$ cat src/rtl/mem_arb_pkg.sv
// Shared types for the unified-memory port arbiter: response-owner tags and latency limits.
package mem_arb_pkg;

  typedef enum logic [1:0] {
    TAG_NONE = 2'b00,
    TAG_IF   = 2'b01,
    TAG_MEM  = 2'b10
  } tag_e;

  localparam int MEM_LAT_MIN = 1;
  localparam int MEM_LAT_MAX = 3;

  // A kill squashes fetch ownership only; memory-stage reads always complete.
  function automatic tag_e kill_tag(input tag_e t, input logic kill);
    return (kill && (t == TAG_IF)) ? TAG_NONE : t;
  endfunction

endpackage

$ cat src/rtl/lat_tag_pipe.sv
// Fixed-latency owner-tag pipeline that follows each issued read to the RAM output.
module lat_tag_pipe
  import mem_arb_pkg::*;
#(
  parameter int MEM_LAT = 1
) (
  input  logic clk,
  input  logic reset,
  input  tag_e i_tag,
  input  logic i_kill,
  output tag_e o_head
);

  tag_e r_stage [MEM_LAT];

  always_ff @(posedge clk or negedge reset) begin
    if (!reset) begin
      for (int i = 0; i < MEM_LAT; i++) r_stage[i] <= TAG_NONE;
    end else begin
      r_stage[0] <= kill_tag(i_tag, i_kill);
      for (int i = 1; i < MEM_LAT; i++) r_stage[i] <= kill_tag(r_stage[i-1], i_kill);
    end
  end

  assign o_head = r_stage[MEM_LAT-1];

endmodule

$ cat src/rtl/mem_port_arbiter.sv
// Single-port memory arbiter: memory stage has priority, fetch wins after STARVE_MAX denials;
// read responses are routed back to their owner through lat_tag_pipe.
module mem_port_arbiter
  import mem_arb_pkg::*;
#(
  parameter int ADDR_W     = 8,
  parameter int DATA_W     = 8,
  parameter int MEM_LAT    = 1,
  parameter int STARVE_MAX = 3
) (
  input  logic              clk,
  input  logic              reset,
  input  logic              if_req,
  input  logic [ADDR_W-1:0] if_addr,
  input  logic              if_kill,
  output logic              if_gnt,
  output logic              if_rvalid,
  output logic [DATA_W-1:0] if_rdata,
  input  logic              mem_req,
  input  logic              mem_we,
  input  logic [ADDR_W-1:0] mem_addr,
  input  logic [DATA_W-1:0] mem_wdata,
  output logic              mem_gnt,
  output logic              mem_rvalid,
  output logic [DATA_W-1:0] mem_rdata,
  output logic              ram_en,
  output logic              ram_we,
  output logic [ADDR_W-1:0] ram_addr,
  output logic [DATA_W-1:0] ram_wdata,
  input  logic [DATA_W-1:0] ram_rdata,
  output logic              fetch_stall
);

  localparam int              SC_W   = $clog2(STARVE_MAX + 1);
  localparam logic [SC_W-1:0] SC_MAX = SC_W'(STARVE_MAX);

  logic [SC_W-1:0] r_starve_cnt;
  logic            w_if_gnt;
  logic            w_mem_gnt;
  tag_e            w_tag_in;
  tag_e            w_head;

  // Grants are forced low while reset is held so every output reads 0 during reset.
  always_comb begin
    w_if_gnt  = reset && if_req && (!mem_req || (r_starve_cnt == SC_MAX));
    w_mem_gnt = reset && mem_req && !w_if_gnt;
    w_tag_in  = TAG_NONE;
    if (w_if_gnt)                 w_tag_in = TAG_IF;
    else if (w_mem_gnt && !mem_we) w_tag_in = TAG_MEM;
  end

  always_ff @(posedge clk or negedge reset) begin
    if (!reset) begin
      r_starve_cnt <= '0;
    end else if (if_req && !w_if_gnt) begin
      if (r_starve_cnt != SC_MAX) r_starve_cnt <= r_starve_cnt + 1'b1;
    end else begin
      r_starve_cnt <= '0;
    end
  end

  lat_tag_pipe #(
    .MEM_LAT (MEM_LAT)
  ) u_tag_pipe (
    .clk    (clk),
    .reset  (reset),
    .i_tag  (w_tag_in),
    .i_kill (if_kill),
    .o_head (w_head)
  );

  always_comb begin
    if_gnt      = w_if_gnt;
    mem_gnt     = w_mem_gnt;
    fetch_stall = reset && if_req && !w_if_gnt;
    ram_en      = w_if_gnt || w_mem_gnt;
    ram_we      = w_mem_gnt && mem_we;
    ram_addr    = '0;
    ram_wdata   = '0;
    if (w_if_gnt) begin
      ram_addr  = if_addr;
    end else if (w_mem_gnt) begin
      ram_addr  = mem_addr;
      ram_wdata = mem_wdata;
    end
    if_rvalid   = reset && (w_head == TAG_IF);
    mem_rvalid  = reset && (w_head == TAG_MEM);
    if_rdata    = reset ? ram_rdata : '0;
    mem_rdata   = reset ? ram_rdata : '0;
  end

endmodule
$ cat config.mk
export PLATFORM = asap7
export DESIGN_NAME = mem_port_arbiter
export DESIGN_NICKNAME = d
export VERILOG_FILES = /design/src/rtl/mem_arb_pkg.sv /design/src/rtl/lat_tag_pipe.sv /design/src/rtl/mem_port_arbiter.sv
export SDC_FILE = /design/constraint.sdc
export NUM_CORES = 1
export LEC_CHECK = 0
export BUFFER_PORTS_ARGS = -buffer_cell BUFx2_ASAP7_75t_R
export CORE_MARGIN = 0.5
export CORE_UTILIZATION = 33
export CORNER = TC
export DETAILED_ROUTE_END_ITERATION = 10
export PLACE_DENSITY = 0.8
export SYNTH_ARGS = -nofsm -noshare
export SYNTH_HDL_FRONTEND = slang
export SYNTH_SLANG_ARGS = --single-unit
$ cat constraint.sdc
# times in ps, capacitances in fF
create_clock -name clk -period 280 [get_ports clk]
set_input_delay 14 -clock clk [delete_from_list [all_inputs] [get_ports clk]]
set_output_delay 14 -clock clk [all_outputs]
set_load 10 [all_outputs]
==> flow_metrics.env, run 1 <==
export IMPL_status="finished clean"
export IMPL_cts_tree="built"
export IMPL_synthTopCellsByArea="DFFASRHQNx1, AND2x4, AO22x2, AND2x2, BUFx2"
export IMPL_cts_root_buf="BUFx2"
export IMPL_cp_data_arrival_time_ps=259
export IMPL_grtUsagem3_pct=13.8
export IMPL_peakVddDrop_v=0.00217
export IMPL_final_common_cell="BUFx2"
export IMPL_clk_latency_ps=34
export IMPL_finalCritPeriodShare_pct=97.5
export IMPL_cts_sinks=4
export IMPL_cts_max_path_buffers=2
export IMPL_wire_per_inst_um=1.16
export IMPL_routed_via_density=5.00
export IMPL_dp_cells=161
export IMPL_cap_violations=0
export IMPL_dr_pass1_iters=2
export IMPL_synthDistinctLibCells=17
export IMPL_hold_viol_final=0
export IMPL_grt_pass1_vias=919
export IMPL_cp_max_fo=12
export IMPL_vias=865
export IMPL_synth_area_um2=7.48
export IMPL_core_um2=21.6
export IMPL_synth_top_area_cell="DFFASRHQNx1"
export IMPL_end_kind="output port"
export IMPL_final_cell_mix="BUFx2, AND2x2, AND2x4, AO22x2, INVx1"
export IMPL_async_reset_ff_share_pct=100
export IMPL_fmax_mhz=3660
export IMPL_p_leak_nw=13.2
export IMPL_numCtsBuffers=3
export IMPL_finalMaxSlewViolations=0
export IMPL_grtUsagem2_pct=12.7
export IMPL_synth_area_per_cell_um2=0.125
export IMPL_portBuffers=76
export IMPL_overflow=0
export IMPL_drive_above_1_share_pct=85.6
export IMPL_grt_pass1_wl_um=330
export IMPL_die_w_um=5.76
export IMPL_synthFlopType="DFFASRHQNx1"
export IMPL_relSlewSlack_pct=72.3
export IMPL_rows=17
export IMPL_n_fill_cell=141
export IMPL_finalSetupTns_ps=0
export IMPL_syn_to_final_growth_pct=88.5
export IMPL_path_class="register to output port"
export IMPL_diodes=0
export IMPL_skew_ps=1.18
export IMPL_power_density_mw_per_mm2=7080
export IMPL_grt_usage_pct=7.56
export IMPL_top_usage_layer="M3"
export IMPL_yosys_area_top_type_share_pct=20.3
export IMPL_ys_seq_area_share_pct=20.3
export IMPL_finalSetupViolCount=0
export IMPL_drc=0
export IMPL_clk_pin_slew_ps=9
export IMPL_die_h_um=5.76
export IMPL_syn_inst=60
export IMPL_pin_count=77
export IMPL_final_core_util_pct=65.4
export IMPL_drtIter0Drc=16
export IMPL_cp_start_kind="register"
export IMPL_grt_setup_unrepaired="no"
export IMPL_yosysWarnings=1
export IMPL_hpwl_um=174
export IMPL_antenna_left=0
export IMPL_hold_class="input pin to register"
export IMPL_globalplace_congestion=0.534
export IMPL_start_util_pct=34.7
export IMPL_grt_use_m4_pct=6.07
export IMPL_post_route_min_period_ps=273
export IMPL_tightest_slew_ps=88.5
export IMPL_grt_start_max_net_pins=19
export IMPL_htreeDepth=1
export IMPL_fin_nets=179
export IMPL_required_ps=266
export IMPL_total_power_mw=0.0998
export IMPL_cts_resized=0
export IMPL_wl_um=200
export IMPL_die_area_um2=33.2
export IMPL_final_cells=173
export IMPL_ys_seq_elements=4
==> logic make-up (layout without fill, tap and decap cells) <==
group,after synthesis,in the layout,share of synthesized area (%)
AO/OA/AOI/OAI,13,14,24.8
other,1,4,0.585
buffers and inverters,18,93,18.9
flip-flops,4,4,20.3
AND/OR/NAND/NOR,24,24,35.5
==> per-stage QoR <==
stage,hold WS [ps],cell area [um^2],setup slack (ps)
floorplan,-7.16,7.61,55.1
global placement,19.4,13.0,25.0
detailed placement,19.8,13.0,20.9
CTS,4.33,14.0,0.412
global route,4.57,14.1,0.632
finish,4.74,14.1,6.88
==> path summary, 6_finish.rpt <==
path / from / end / slack [ps] / cells past startpoint
min reg2reg: r_starve_cnt[1] / r_starve_cnt[0] / 88 / 2
max in group asynchronous: reset / u_tag_pipe.o_head[0] / 214 / 4
min: if_kill / u_tag_pipe.o_head[0] / 5 / 3
max reg2reg: r_starve_cnt[0] / u_tag_pipe.o_head[0] / 80 / 3
max: r_starve_cnt[0] / ram_addr[1] / 7 / 4
min in group asynchronous: reset / r_starve_cnt[0] / 15 / 3
==> sequential cells by signal, indices dropped and copies added (netlist names) <==
register           count
r_starve_cnt           2
u_tag_pipe.o_head      2
==> cell type report <==
type                       instances  area, um^2  area share, %
tie                                4       0.175           1.24
multi-input combinational         38        4.62           32.8
clock buffer                       3       0.219           1.55
sequential                         4        1.52           10.8
tap                               34       0.991           7.03
timing repair buffer              84        6.31           44.8
inverter                           6       0.262           1.86
==> power by group <==
part	internal (mW)	leakage [nW]	switching, mW
Combinational	0.0249	12.4	0.0445
Sequential	0.0126	0.621	0.000907
Clock	0.0107	0.205	0.00614
Total	0.0482	13.2	0.0515
==> worst max-delay path, cell delays in order (launching register included) <==
cell and delay (ps):
DFFASRHQNx1 67, OAI21x1 18, AND3x1 61, AO22x2 41, BUFx2 37
==> per-layer routing <==
layer / wire length [um] / up-vias
M1: - / 347
M2: 58 / 393
M3: 87 / 91
M4: 37 / 34
M5: 17 / 0
M6: 0 / 0
M7: 0 / -
==> Yosys cell counts, types with 2 or more instances <==
master and instances:
AOI211x1 2, AND2x4 9, DFFASRHQNx1 4, AND3x1 3, AND2x2 10, BUFx2 9
INVx1 6, AO22x2 8
==> what timing repair did <==
action | 4_1_cts | 5_1_grt
endpoints found under the hold margin | 4 | 0
hold buffers | 3 | 0
setup buffers | 5 | 0
pin swaps | 0 | 0
cloned | 0 | 1
endpoints found under the setup margin | 17 | 8
Power figures use the tool's default switching activity.
==> run 2, diff against run 1 <==
Settings changed: ABC_AREA set to 1, CORE_UTILIZATION 33 to 36, PLACE_DENSITY 0.8 to 0.81.
==> run 2 against run 1 <==
Die area increased by 5.7%; cell count increased by 13%; clock skew decreased by 0.11 ps; count of clock-buffer cells in the layout unchanged; hold slack improved by 2.1 ps; fmax increased by 1.9%; power increased by 3.0%; synthesized cell count increased by 37%; critical path depth unchanged; critical path type unchanged.
==> flow_metrics.env, run 2 <==
export IMPL_m2_length_um=72
export IMPL_clk_latency_ps=34
export IMPL_pin_count=77
export IMPL_cp_max_fo=13
export IMPL_total_power_mw=0.103
export IMPL_dp_cells=186
export IMPL_relSlewSlack_pct=70.7
export IMPL_cpPeakStageDelay_ps=71
export IMPL_worst_path_buf_inv=1
export IMPL_final_common_cell="BUFx2"
export IMPL_drive_above_1_share_pct=62.5
export IMPL_finalSetupViolCount=0
export IMPL_core_um2=23.6
export IMPL_synth_area_um2=8.72
export IMPL_finalSetupTns_ps=0
export IMPL_hpwl_um=205
export IMPL_dpl_cell_area_um2=14.4
export IMPL_portBuffers=76
export IMPL_hold_viol_final=0
export IMPL_fmax_mhz=3730
export IMPL_ys_seq_elements=4
export IMPL_cts_sinks=4
export IMPL_yosysWarnings=1
export IMPL_critPathTopFamily="simple AND/OR/NAND/NOR gates"
export IMPL_syn_to_final_growth_pct=74.6
export IMPL_grt_setup_unrepaired="no"
export IMPL_required_ps=266
export IMPL_status="finished clean"
export IMPL_vias=968
export IMPL_wl_m3_um=102
export IMPL_finalCritPeriodShare_pct=95.7
export IMPL_grt_pass1_wl_um=387
export IMPL_cts_tree="built"
export IMPL_antenna_left=0
export IMPL_peakVddDrop_v=0.00259
export IMPL_clk_pin_slew_ps=9
export IMPL_final_cells=196
export IMPL_wl_m4_um=37
export IMPL_async_reset_ff_share_pct=100
export IMPL_cts_root_buf="BUFx2"
export IMPL_tightest_slew_ps=93.7
export IMPL_path_class="register to output port"
export IMPL_cap_violations=0
export IMPL_drc=0
export IMPL_htreeDepth=1
export IMPL_dr_pass1_iters=2
export IMPL_wl_um=233
export IMPL_grt_start_max_net_pins=15
export IMPL_cp_data_arrival_time_ps=254
export IMPL_synth_area_per_cell_um2=0.106
export IMPL_start_util_pct=36.9
export IMPL_fin_area_um2=15.2
export IMPL_synth_top_area_cell="DFFASRHQNx1"
export IMPL_final_cell_mix="BUFx2, INVx1, AND3x1, OAI21x1, AND2x2"
export IMPL_post_route_min_period_ps=268
export IMPL_cts_max_path_buffers=2
export IMPL_synthTopCellsByArea="DFFASRHQNx1, NAND3x1, OAI21x1, AND3x1, AND2x2"
export IMPL_finalMaxSlewViolations=0
export IMPL_wire_per_inst_um=1.19
export IMPL_globalplace_congestion=0.557
export IMPL_diodes=0
export IMPL_routed_via_density=4.94
export IMPL_skew_ps=1.07
export IMPL_grt_pass1_vias=1016
export IMPL_overflow=0
export IMPL_syn_inst=82
export IMPL_die_w_um=5.92
export IMPL_yosys_area_top_type_share_pct=17.4
export IMPL_drtIter0Drc=9
export IMPL_synthFlopType="DFFASRHQNx1"
export IMPL_die_area_um2=35.1
export IMPL_synthDistinctLibCells=18
export IMPL_slowest_stage="DFFASRHQNx1"
export IMPL_synth_most_common_cell="INVx1"
export IMPL_end_kind="output port"
export IMPL_power_density_mw_per_mm2=6750
export IMPL_ys_seq_area_share_pct=17.4
export IMPL_grt_usage_pct=8.65
export IMPL_cp_cell_sequence="OAI21x1 -> NAND2x1 -> AND3x1 -> BUFx2"
export IMPL_rows=18
export IMPL_numCtsBuffers=3
export IMPL_p_leak_nw=12.7
export IMPL_hold_class="input pin to register"
export IMPL_yosys_top_cells_count="INVx1, AND3x1, OAI21x1"
export IMPL_fin_nets=200
export IMPL_cp_start_kind="register"
export IMPL_die_h_um=5.92
run 2: area by class of cell:
type                       count  area (um^2)
fill                         143         8.40
timing repair buffer          84         6.23
multi-input combinational     49         5.31
sequential                     4         1.52
tap                           36         1.05
inverter                      16        0.729
clock buffer                   3        0.219
tie                            4        0.175
run 2: per-layer routing:
metal / part of all wire [%] / vias up / global-route usage, %
M4: 16 / 32 / 5.51
M1: - / 402 / -
M2: 31 / 441 / 15.2
M5: 8.6 / 0 / 4.04
M7: 0 / - / 0
M3: 44 / 93 / 17.8
M6: 0 / 0 / 0
run 2: final timing paths:
check,start,depth (start not counted),to,slack [ps]
min in group asynchronous,reset,3,u_tag_pipe.o_head[0],25
max in group asynchronous,reset,3,u_tag_pipe.o_head[1],235
max reg2reg,r_starve_cnt[1],3,r_starve_cnt[0],82
max,r_starve_cnt[1],4,ram_wdata[3],12
min reg2reg,r_starve_cnt[0],2,r_starve_cnt[1],78
min,if_kill,3,u_tag_pipe.o_head[0],7
run 2: kinds of logic after synthesis:
group | count (synthesis) | synth area share (%)
compound gates | 12 | 15.7
buf+inv | 28 | 21.2
flops | 4 | 17.4
other cells | 1 | 0.502
simple gates | 37 | 45.2
run 2: power by group:
group          leakage [nW]  total (mW)  internal [mW]  switching [mW]
sequential            0.621      0.0138         0.0126         0.00122
combinational          11.9      0.0717         0.0229          0.0488
clock                 0.205      0.0172         0.0108         0.00646
total                  12.7       0.103         0.0462          0.0565
run 2: timing repair:
item	CTS	global route
gates resized for setup	0	0
setup buffers	0	2
setup endpoints to repair	0	8
hold buffers	4	1
hold endpoints to repair	6	2
run 2: through the flow:
step,hold slack (ps),worst slack [ps],utilization [%]
after floorplan,-7.16,34.9,-
after global placement,19.3,44.5,61.0
after detailed placement,19.8,39.4,61.0
after CTS,0.165,2.44,63.1
after global routing,6.30,1.31,64.4
final,6.87,12.0,64.4
run 2: worst register-to-register path, delay by kind of cell, from the launching register on:
| kind | cells | stage delay (ps) |
|---|---|---|
| AOI/OAI and AO/OA | 1 | 19 |
| DFF | 1 | 71 |
| and+or+nand+nor | 2 | 89 |
==> run 3, diff against run 2 <==
Settings changed: MAX_ROUTING_LAYER set to M5.
==> run 3 against run 2 <==
Cell count grew 0.51%; global-route usage grew 2.4 points; largest power group unchanged; via count grew 0.10%; clock power is essentially flat.
==> flow_metrics.env, run 3 (synthesis gave the netlist of run 2 again) <==
export IMPL_status="finished clean"
export IMPL_wl_m3_um=104
export IMPL_dr_pass1_iters=3
export IMPL_end_kind="output port"
export IMPL_skew_ps=1.02
export IMPL_fin_nets=201
export IMPL_grt_pass1_vias=1043
export IMPL_cp_start_kind="register"
export IMPL_power_density_mw_per_mm2=6710
export IMPL_wl_um=227
export IMPL_top_usage_layer="M3"
export IMPL_p_leak_nw=12.9
export IMPL_overflow=0
export IMPL_cpPeakStageDelay_ps=73
export IMPL_post_route_min_period_ps=256
export IMPL_fmax_mhz=3900
export IMPL_final_cell_mix="BUFx2, INVx1, AND3x1, OAI21x1, AND2x2"
export IMPL_grt_use_m4_pct=5.02
export IMPL_min_to="u_tag_pipe.o_head[0]"
export IMPL_cts_tree="built"
export IMPL_hold_class="input pin to register"
export IMPL_wl_m4_um=39
export IMPL_drive_above_1_share_pct=63.4
export IMPL_cp_common_cell="OAI21x1"
export IMPL_hold_start="if_kill"
export IMPL_ff2ff_path_depth=6
export IMPL_cap_violations=0
export IMPL_cp_data_arrival_time_ps=242
export IMPL_globalplace_congestion=0.631
export IMPL_grtUsagem2_pct=15.9
export IMPL_grt_start_max_net_pins=18
export IMPL_antenna_left=0
export IMPL_portBuffers=76
export IMPL_multi_input_area_um2=5.37
export IMPL_whs_path_depth=3
export IMPL_grtUsagem3_pct=17.3
export IMPL_n_fill_cell=140
export IMPL_wire_per_inst_um=1.15
export IMPL_hpwl_um=199
export IMPL_die_area_um2=35.1
export IMPL_cp_cell_sequence="OAI21x1 -> BUFx3 -> NAND3x1 -> OAI21x1 -> BUFx2"
export IMPL_m2_length_um=64
export IMPL_vias=969
export IMPL_slowest_stage="DFFASRHQNx1"
export IMPL_cp_max_fo=9
export IMPL_r2r_start="r_starve_cnt[0]"
export IMPL_fin_area_um2=15.4
export IMPL_htreeDepth=1
export IMPL_drc=0
export IMPL_core_um2=23.6
export IMPL_die_h_um=5.92
export IMPL_r2r_end="u_tag_pipe.o_head[1]"
export IMPL_path_class="register to output port"
export IMPL_area_sequential_um2=1.52
export IMPL_relSlewSlack_pct=82.6
export IMPL_rows=18
export IMPL_numCtsBuffers=3
export IMPL_final_common_cell="BUFx2"
export IMPL_tightest_slew_ps=55.8
export IMPL_clk_pin_slew_ps=9
export IMPL_grt_setup_unrepaired="no"
export IMPL_grt_pass1_wl_um=391
export IMPL_start_util_pct=36.9
export IMPL_die_w_um=5.92
export IMPL_ff2ff_setup_slack_ps=85
export IMPL_drtIter0Drc=11
export IMPL_required_ps=266
export IMPL_finalCritPeriodShare_pct=91.5
export IMPL_peakVddDrop_v=0.00221
export IMPL_grt_usage_pct=11.1
export IMPL_syn_to_final_growth_pct=76.1
export IMPL_dpl_cell_area_um2=14.4
export IMPL_clk_latency_ps=34
export IMPL_diodes=0
export IMPL_finalSetupTns_ps=0
export IMPL_finalSetupViolCount=0
export IMPL_pin_count=77
export IMPL_cts_root_buf="BUFx2"
export IMPL_cts_max_path_buffers=2
export IMPL_finalMaxSlewViolations=0
export IMPL_hold_viol_final=0
export IMPL_routed_via_density=4.92
export IMPL_cts_sinks=4
[run 3: area by class of cell]
cell class | count | share of cell area, %
tap | 36 | 6.84
timing repair buffer | 85 | 41.0
tie | 4 | 1.14
inverter | 16 | 4.75
sequential | 4 | 9.88
multi-input combinational | 49 | 34.9
clock buffer | 3 | 1.42
[run 3: where the power goes]
| part | switching, mW | total (mW) | internal [mW] | leakage, nW |
|---|---|---|---|---|
| logic | 0.0489 | 0.0721 | 0.0231 | 12.0 |
| clock network | 0.00638 | 0.0171 | 0.0107 | 0.205 |
| registers | 0.00119 | 0.0138 | 0.0126 | 0.621 |
[run 3: layer usage]
layer	up-vias	share of wire (%)
M1	404	-
M2	442	28
M3	92	46
M4	31	17
M5	0	8.4
M6	0	0
M7	-	0
[run 3: metrics by stage]
| stage | std cells | hold slack, ps | worst slack, ps | util [%] | total power, mW |
|---|---|---|---|---|---|
| after detailed placement | 186 | 20.2 | 38.2 | 61.0 | 0.0837 |
| final | 197 | 6.70 | 23.8 | 65.0 | 0.103 |
| after global routing | 197 | 5.77 | 14.8 | 65.0 | 0.107 |
| after CTS | 194 | 0.456 | 4.67 | 63.5 | 0.102 |
| after global placement | 186 | 19.3 | 44.4 | 61.0 | 0.0831 |
| after floorplan | 85 | -7.16 | 34.9 | - | 0.0665 |
[run 3: worst max-delay path by stage]
stage	start	endpoint	slack, ps	depth (start not counted)
CTS	r_starve_cnt[0]	ram_addr[5]	5	5
floorplan	r_starve_cnt[1]	ram_wdata[0]	35	5
finish	r_starve_cnt[1]	ram_addr[5]	24	5
detailed placement	reset	ram_addr[5]	38	6
global route	r_starve_cnt[1]	ram_addr[0]	15	5
global placement	reset	ram_addr[3]	44	6
[run 3: critical path: cells and delay by family, from the launching register on]
kind,cells,cell delay (ps)
AO/OA/AOI/OAI,2,38
buffers and inverters,2,78
flip-flops,1,73
AND/OR/NAND/NOR,1,17
[run 3: what timing repair did]
item / 4_1_cts / 5_1_grt
gates resized for setup: 0 / 1
hold endpoints to repair: 6 / 1
hold buffers: 5 / 1
endpoints found under the setup margin: 0 / 18
setup buffers: 0 / 2
